$ cat config.mk
export PLATFORM = asap7
export DESIGN_NAME = msk_unmask_seq
export DESIGN_NICKNAME = d
export VERILOG_FILES = /design/src/rtl/msk_unmask_seq.sv
export SDC_FILE = /design/constraint.sdc
export NUM_CORES = 1
export LEC_CHECK = 0
export ABC_AREA = 1
export BUFFER_PORTS_ARGS = -buffer_cell BUFx2_ASAP7_75t_R
export CAP_MARGIN = 20
export CORE_MARGIN = 2.5
export CORE_UTILIZATION = 52
export CORNER = BC
export CTS_CLUSTER_DIAMETER = 15
export DETAILED_ROUTE_END_ITERATION = 12
export PLACE_DENSITY = 0.78
export SYNTH_ARGS = -nofsm -noshare
export SYNTH_HDL_FRONTEND = slang
export SYNTH_SLANG_ARGS = --single-unit
$ cat constraint.sdc
# times in ps, capacitances in fF
create_clock -name clk -period 150 [get_ports clk]
set_input_delay 37.5 -clock clk [delete_from_list [all_inputs] [get_ports clk]]
set_output_delay 37.5 -clock clk [all_outputs]
set_load 10 [all_outputs]
$ cat src/rtl/msk_unmask_seq.sv
// msk_unmask_seq: serial share recombination. It folds a d-share Boolean sharing into its W-bit value, one share per cycle.
// Define MSK_UNMASK_REFRESH_EN to add the rnd port and ring-refresh the shares when they are captured.
`ifndef DEFAULTSHARES
`define DEFAULTSHARES 2
`endif

module msk_unmask_seq #(
    parameter int d = `DEFAULTSHARES,
    parameter int W = 8
) (
    input  logic           clk,
    input  logic           rst,
    input  logic [d*W-1:0] in_shares,
    input  logic           in_valid,
    output logic           in_ready,
    output logic [W-1:0]   out_data,
    output logic           out_valid,
    input  logic           out_ready
`ifdef MSK_UNMASK_REFRESH_EN
    ,
    input  logic [d*W-1:0] rnd
`endif
);
    localparam int CW = $clog2(d);
    localparam logic [CW-1:0] LAST = CW'(d - 1);

    typedef enum logic [1:0] {IDLE, ACC, DONE} state_t;

    state_t              state, state_next;
    logic [d-1:0][W-1:0] share_reg;
    logic [d-1:0][W-1:0] captured;
    logic [W-1:0]        acc;
    logic [CW-1:0]       cnt;
    logic                accept;

    assign accept = in_valid && (state == IDLE);

    // Shares as they will be stored; a ring refresh keeps the XOR of all shares unchanged.
    always_comb begin
        for (int i = 0; i < d; i++) begin
`ifdef MSK_UNMASK_REFRESH_EN
            captured[i] = in_shares[i*W +: W] ^ rnd[i*W +: W] ^ rnd[((i + 1) % d)*W +: W];
`else
            captured[i] = in_shares[i*W +: W];
`endif
        end
    end

    // NOTE: sequential state uses non-blocking assignments so every register samples pre-edge values.
    always_ff @(posedge clk or posedge rst) begin
        if (rst) state <= IDLE;
        else     state <= state_next;
    end

    always_comb begin
        state_next = state;
        case (state)
            IDLE:    if (accept)       state_next = ACC;
            ACC:     if (cnt == LAST)  state_next = DONE;
            DONE:    if (out_ready)    state_next = IDLE;
            default:                   state_next = IDLE;
        endcase
    end

    always_comb begin
        in_ready  = (state == IDLE);
        out_valid = (state == DONE);
        out_data  = (state == DONE) ? acc : '0;
    end

    // NOTE: share_reg is reset and wiped after release, so no share outlives its transaction.
    always_ff @(posedge clk or posedge rst) begin
        if (rst) begin
            share_reg <= '0;
            acc       <= '0;
            cnt       <= '0;
        end else begin
            case (state)
                IDLE: if (accept) begin
                    share_reg <= captured;
                    acc       <= captured[0];
                    cnt       <= CW'(1);
                end
                ACC: begin
                    acc <= acc ^ share_reg[cnt];
                    cnt <= cnt + 1'b1;
                end
                DONE: if (out_ready) begin
                    share_reg <= '0;
                    acc       <= '0;
                    cnt       <= '0;
                end
                default: ;
            endcase
        end
    end

endmodule

==> flow_metrics.tcl, run 1 <==
set metrics [dict create \
    grt_pass1_wl_um 957 \
    die_h_um 12.1 \
    cp-start-kind "register" \
    end_kind "output pin" \
    gp_congestion 0.531 \
    setup_viol 36 \
    slew-limit-headroom_pct 78.0 \
    rsz0062_at_grt "true" \
    die_w_um 12.1 \
    power.total_w 0.00242 \
    top_level_ports 30 \
    fin_nets 290 \
    h-tree-depth 1 \
    path_buf_inv 3 \
    violations "negative setup slack" \
    area_growth_pct 35.8 \
    drcViolationCount 0 \
    cts.clk_slew.worst_paths_ps 33 \
    drt-total-wl_um 583 \
    seqPwrFrac_pct 26.1 \
    grt_max_degree 28 \
    port_buffers 29 \
    critPathKind "reg -> out" \
    tightest_slew_ps 70.5 \
    largest_reg_flops 16 \
    cts-root-buf "BUFx2" \
    power_frac_comb_pct 69.0 \
    required_ps 113 \
    drive_gt1_share_pct 33.8 \
    p_per_area_mw_per_mm2 67400 \
    worstReg2RegStart "state[0]$_DFFE_PP0P_" \
    viasPerCell 6.10 \
    clock-sinks 27 \
    ys_types 20 \
    synthCells 186 \
    fin_util_pct 75.1 \
    gr-usage-all-layers_pct 4.99 \
    core_area_um2 47.7 \
    yosysSeqAreaShare_pct 38.8 \
    ir_drop_mv 12.1 \
    p_int_w 0.00119 \
    netlist_area_um2 26.4 \
    clock_latency_ps 38 \
    die_area_um2 147 \
    vias 1946 \
    num-fill-cells 225 \
    cts_hold_buf 0 \
    cap_violations 0 \
    cp-startpoint "state[1]$_DFFE_PP0P_" \
    post-place-ws_ps -10.1 \
    antenna_cells 0 \
    tns_ps -1079 \
    cp_cell_sequence "INVx4, NAND2x2, BUFx6f, NOR2x2, BUFx6f" \
    wire_per_inst_um 1.83 \
    arrival_ps 162 \
    clock_path_buffers 2 \
    crit_fanout 6 \
    clkPwrFrac_pct 4.9 \
    worstHoldPathType "in -> reg" \
    leakagePower_nw 19.9 \
    gr-total-overflow 0 \
    hold_viol 0 \
    ant_nets 0 \
    cp_top_family "flip-flops" \
    cpMostUsedCell "BUFx6f" \
    max_freq_mhz 5010 \
    ys_ff_latch 27 \
    grt_pass1_vias 1915 \
    min_period_over_period_pct 133 \
    setup_slack_ps -49.5 \
    rows 25 \
    yosysWarnings 1 \
    avgSynthCellArea_um2 0.142 \
    min_from "in_shares[13]" \
    numCtsBuffers 3 \
    critPathMaxStageDelay_ps 55 \
    finalClockSkew_ps 3.19 \
    start_util_pct 55.3 \
    switching_share_pct 50.9 \
    slowest_stage "DFFASRHQNx1" \
    p_sw_w 0.00123 \
    drtIter0Drc 39 \
    fin_crit_ps 199 \
    dp_hpwl_um 426 \
    drt_first_pass_iters 2 \
    drv_slew 0 \
    outcome "finished with violations" \
    tritoncts "done" \
]
## worst paths after layout
path	slack, ps	cells after the start	to
max reg2reg	-29	6	share_reg[13]$_DFFE_PP0P_
min in group asynchronous	12	3	share_reg[5]$_DFFE_PP0P_
max in group asynchronous	113	3	share_reg[1]$_DFFE_PP0P_
max	-49	5	out_data[4]
min	9	3	share_reg[13]$_DFFE_PP0P_
min reg2reg	40	1	share_reg[13]$_DFFE_PP0P_
## Yosys cell counts, drive strengths merged
| library cell | count | area share, % |
|---|---|---|
| AND3 | 9 | 3.0 |
| BUF | 6 | 4.2 |
| NAND3 | 3 | 2.8 |
| DFFASRHQN | 27 | 39 |
| AOI21 | 24 | 11 |
| NOR2 | 28 | 9.7 |
| OAI21 | 24 | 11 |
| TIEHI | 1 | 0.17 |
| AO21 | 2 | 0.77 |
| AO32 | 1 | 0.44 |
| NAND2 | 44 | 15 |
| INV | 17 | 3.4 |
## layout by cell type (no fill, tap or decap)
cell and instances:
INVx4 1, BUFx3 12, NAND3x2 4, DFFASRHQNx1 27, INVx1 11, OAI21x1 24, NAND2x1 40, INVx5 1
BUFx6f 24, TIEHIx1 27, BUFx2 23, AND3x1 8, INVx2 3, AND3x4 1, INVx8 1, NOR2x2 12
AO32x1 1, BUFx12f 1, BUFx4f 1, AO21x2 2, AOI21x1 24, NOR2x1 16, NAND2x2 5
## per-layer routing
layer	GRT usage [%]	vias to the layer above	part of all wire (%)	wire, um
M1	-	736	-	-
M2	10.3	1048	34	197
M5	1.72	0	4.6	27
M7	0	-	0	0
M4	1.90	23	13	74
M3	10.2	139	49	284
M6	0	0	0	0
## area by class of cell
| class | instances | area (um2) | share of cell area [%] |
|---|---|---|---|
| clock buffer | 4 | 0.292 | 0.814 |
| inverter | 17 | 0.991 | 2.77 |
| multi-input combinational | 137 | 15.4 | 42.9 |
| sequential | 27 | 10.2 | 28.6 |
| tap | 50 | 1.46 | 4.07 |
| tie | 27 | 1.18 | 3.30 |
| timing repair buffer | 57 | 6.31 | 17.6 |
## worst register-to-register path: cells and delay by family (launching register included)
| kind | cells | stage delay, ps |
|---|---|---|
| compound gates | 1 | 15 |
| buf+inv | 3 | 55 |
| flops | 1 | 54 |
| simple gates | 2 | 44 |
## logic make-up (layout without fill, tap and decap cells)
kind of cell | after synthesis | count (layout) | share of synthesized area (%)
other cells | 1 | 27 | 0.166
flops | 27 | 27 | 38.8
simple gates | 84 | 86 | 31.0
buf+inv | 23 | 78 | 7.62
compound gates | 51 | 51 | 22.4
## repair_timing
action / 4_1_cts / 5_1_grt
cloned: 3 / 0
gates resized for setup: 55 / 3
setup endpoints to repair: 36 / 37
setup buffers: 7 / 2
pin swaps: 19 / 14
## power groups by stage
stage                     Combinational, W  Sequential (W)  Clock [W]
after floorplan                    0.00122        0.000626          0
after global placement             0.00142        0.000638          0
after detailed placement           0.00143        0.000640          0
after CTS                          0.00167        0.000630   0.000119
after global routing               0.00173        0.000642   0.000126
final                              0.00167        0.000631   0.000118
## stage by stage
stage	hold slack, ps	instances	cell area (um2)
6_report	8.59	319	35.8
5_1_grt	6.58	319	35.8
4_1_cts	8.20	319	35.9
3_5_place_dp	39.7	305	32.7
3_3_place_gp	39.0	305	32.7
2_1_floorplan	38.2	212	28.0
Power figures use the tool's default switching activity.
==> inputs of run 2 (changes only) <==
- CTS_BUF_LIST: unset -> BUFx8_ASAP7_75t_R BUFx16f_ASAP7_75t_R
==> flow_metrics.tcl, run 2 (synthesis results as in run 1) <==
set metrics [dict create \
    outcome "finished with violations" \
    violations "negative setup slack" \
    drv_slew 0 \
    layout_common_cells "NAND2x1 (40), DFFASRHQNx1 (27), TIEHIx1 (27)" \
    setup_viol 36 \
    crit_fanout 7 \
    port_buffers 29 \
    p_sw_w 0.00124 \
    p_int_w 0.00125 \
    largest_reg_flops 16 \
    post-place-ws_ps -10.1 \
    final_common_cell "NAND2x1" \
    dp_hpwl_um 426 \
    drive_gt1_share_pct 33.2 \
    grt_max_degree 28 \
    viasPerCell 6.09 \
    fin_cells 318 \
    cts-root-buf "BUFx8" \
    gr-total-overflow 0 \
    clkPwrFrac_pct 7.2 \
    num-fill-cells 229 \
    ir_drop_mv 14.6 \
    rows 25 \
    register_area_um2 10.2 \
    cts_hold_buf 0 \
    drtIter0Drc 31 \
    drt_first_pass_iters 2 \
    power_frac_comb_pct 67.3 \
    die_w_um 12.1 \
    gp_congestion 0.531 \
    die_h_um 12.1 \
    die_area_um2 147 \
    max_freq_mhz 5180 \
    seqPwrFrac_pct 25.5 \
    setup_slack_ps -43.1 \
    ant_nets 0 \
    grt_pass1_wl_um 971 \
    multiInputGateArea_um2 15.4 \
    start_util_pct 55.3 \
    fin_nets 289 \
    cp-startpoint "state[1]$_DFFE_PP0P_" \
    fin_util_pct 75.7 \
    clock_path_buffers 2 \
    worstHoldPathType "in -> reg" \
    p_per_area_mw_per_mm2 68800 \
    gr-usage-all-layers_pct 5.11 \
    numCtsBuffers 3 \
    top_level_ports 30 \
    placed_cells_incl_taps 305 \
    area_growth_pct 37.0 \
    hold_viol 0 \
    cp-start-kind "register" \
    end_kind "output pin" \
    worstReg2RegStart "state[1]$_DFFE_PP0P_" \
    arrival_ps 156 \
    tritoncts "done" \
    min_from "in_shares[8]" \
    hold_depth 3 \
    grt_pass1_vias 1948 \
    drcViolationCount 0 \
    vias 1937 \
    wire_per_inst_um 1.87 \
    r2r_cells 8 \
    clock_latency_ps 36 \
    core_area_um2 47.7 \
    rsz0062_at_grt "true" \
    h-tree-depth 1 \
    drt-total-wl_um 595 \
    clock-sinks 27 \
    slew-limit-headroom_pct 78.1 \
    finalClockSkew_ps 1.95 \
    cts.clk_slew.worst_paths_ps 14 \
    required_ps 113 \
    cap_violations 0 \
    min_period_over_period_pct 129 \
    tightest_slew_ps 70.0 \
    leakagePower_nw 20.2 \
    antenna_cells 0 \
    critPathKind "reg -> out" \
    fin_crit_ps 193 \
    switching_share_pct 49.8 \
    tns_ps -907 \
]
==> run 2: cell types whose count changed in the layout (fill, tap and decap cells not counted) <==
| cell | delta |
|---|---|
| BUFx12f | +1 |
| BUFx2 | -4 |
| BUFx3 | -1 |
| BUFx4f | +1 |
| BUFx6f | -2 |
| BUFx8 | +3 |
| INVx1 | +1 |
| INVx2 | -1 |
| INVx4 | +1 |
==> run 2: path summary, 6_finish.rpt <==
check                                             to  slack [ps]
setup / recovery                         out_data[0]         -43
setup reg to reg                  acc[3]$_DFFE_PP0P_         -24
max in group asynchronous  share_reg[12]$_DFFE_PP0P_         109
min in group asynchronous   share_reg[5]$_DFFE_PP0P_          19
hold reg to reg            share_reg[11]$_DFFE_PP0P_          40
hold / removal              share_reg[8]$_DFFE_PP0P_          14
==> run 2: power groups by stage <==
stage                     combinational [W]  clock [W]  sequential [W]
after global placement              0.00142          0        0.000638
after CTS                           0.00167   0.000179        0.000632
after floorplan                     0.00122          0        0.000626
after detailed placement            0.00143          0        0.000640
final                               0.00167   0.000180        0.000633
after global routing                0.00174   0.000187        0.000644
==> run 2: final cells by class <==
type                            instances  share of cell area (%)
Tap cell                               50                    4.03
Clock inverter                          1                   0.121
Timing Repair Buffer                   56                    17.5
Multi-Input combinational cell        137                    42.5
Tie cell                               27                    3.27
Clock buffer                            3                    1.45
Inverter                               17                    2.82
Sequential cell                        27                    28.3
==> run 2: per-stage QoR <==
step           total power (W)  instance area [um2]  hold WS (ps)
3_5_place_dp           0.00207                 32.7          39.7
3_3_place_gp           0.00205                 32.7          39.0
6_report               0.00249                 36.1          13.9
5_1_grt                0.00257                 36.1          13.5
2_1_floorplan          0.00184                 28.0          38.2
4_1_cts                0.00249                 36.2          14.0
==> run 2: critical path: stages (launching register included) <==
cell	delay, ps
DFFASRHQNx1	51
INVx4	8
NAND2x2	12
BUFx6f	20
NOR2x2	8
BUFx6f	18
==> run 2: repair_timing <==
item,4_1_cts,5_1_grt
hold endpoints to repair,0,0
setup buffers,7,1
pin swaps,19,9
gates cloned,3,0
gates resized for setup,55,4
setup endpoints to repair,36,37
==> run 2: metal layers <==
layer,track usage [%],up-vias,wire length [um]
M5,1.77,0,28
M2,10.5,1059,196
M7,0,-,0
M3,10.7,122,299
M4,1.68,21,71
M6,0,0,0
M1,-,735,-
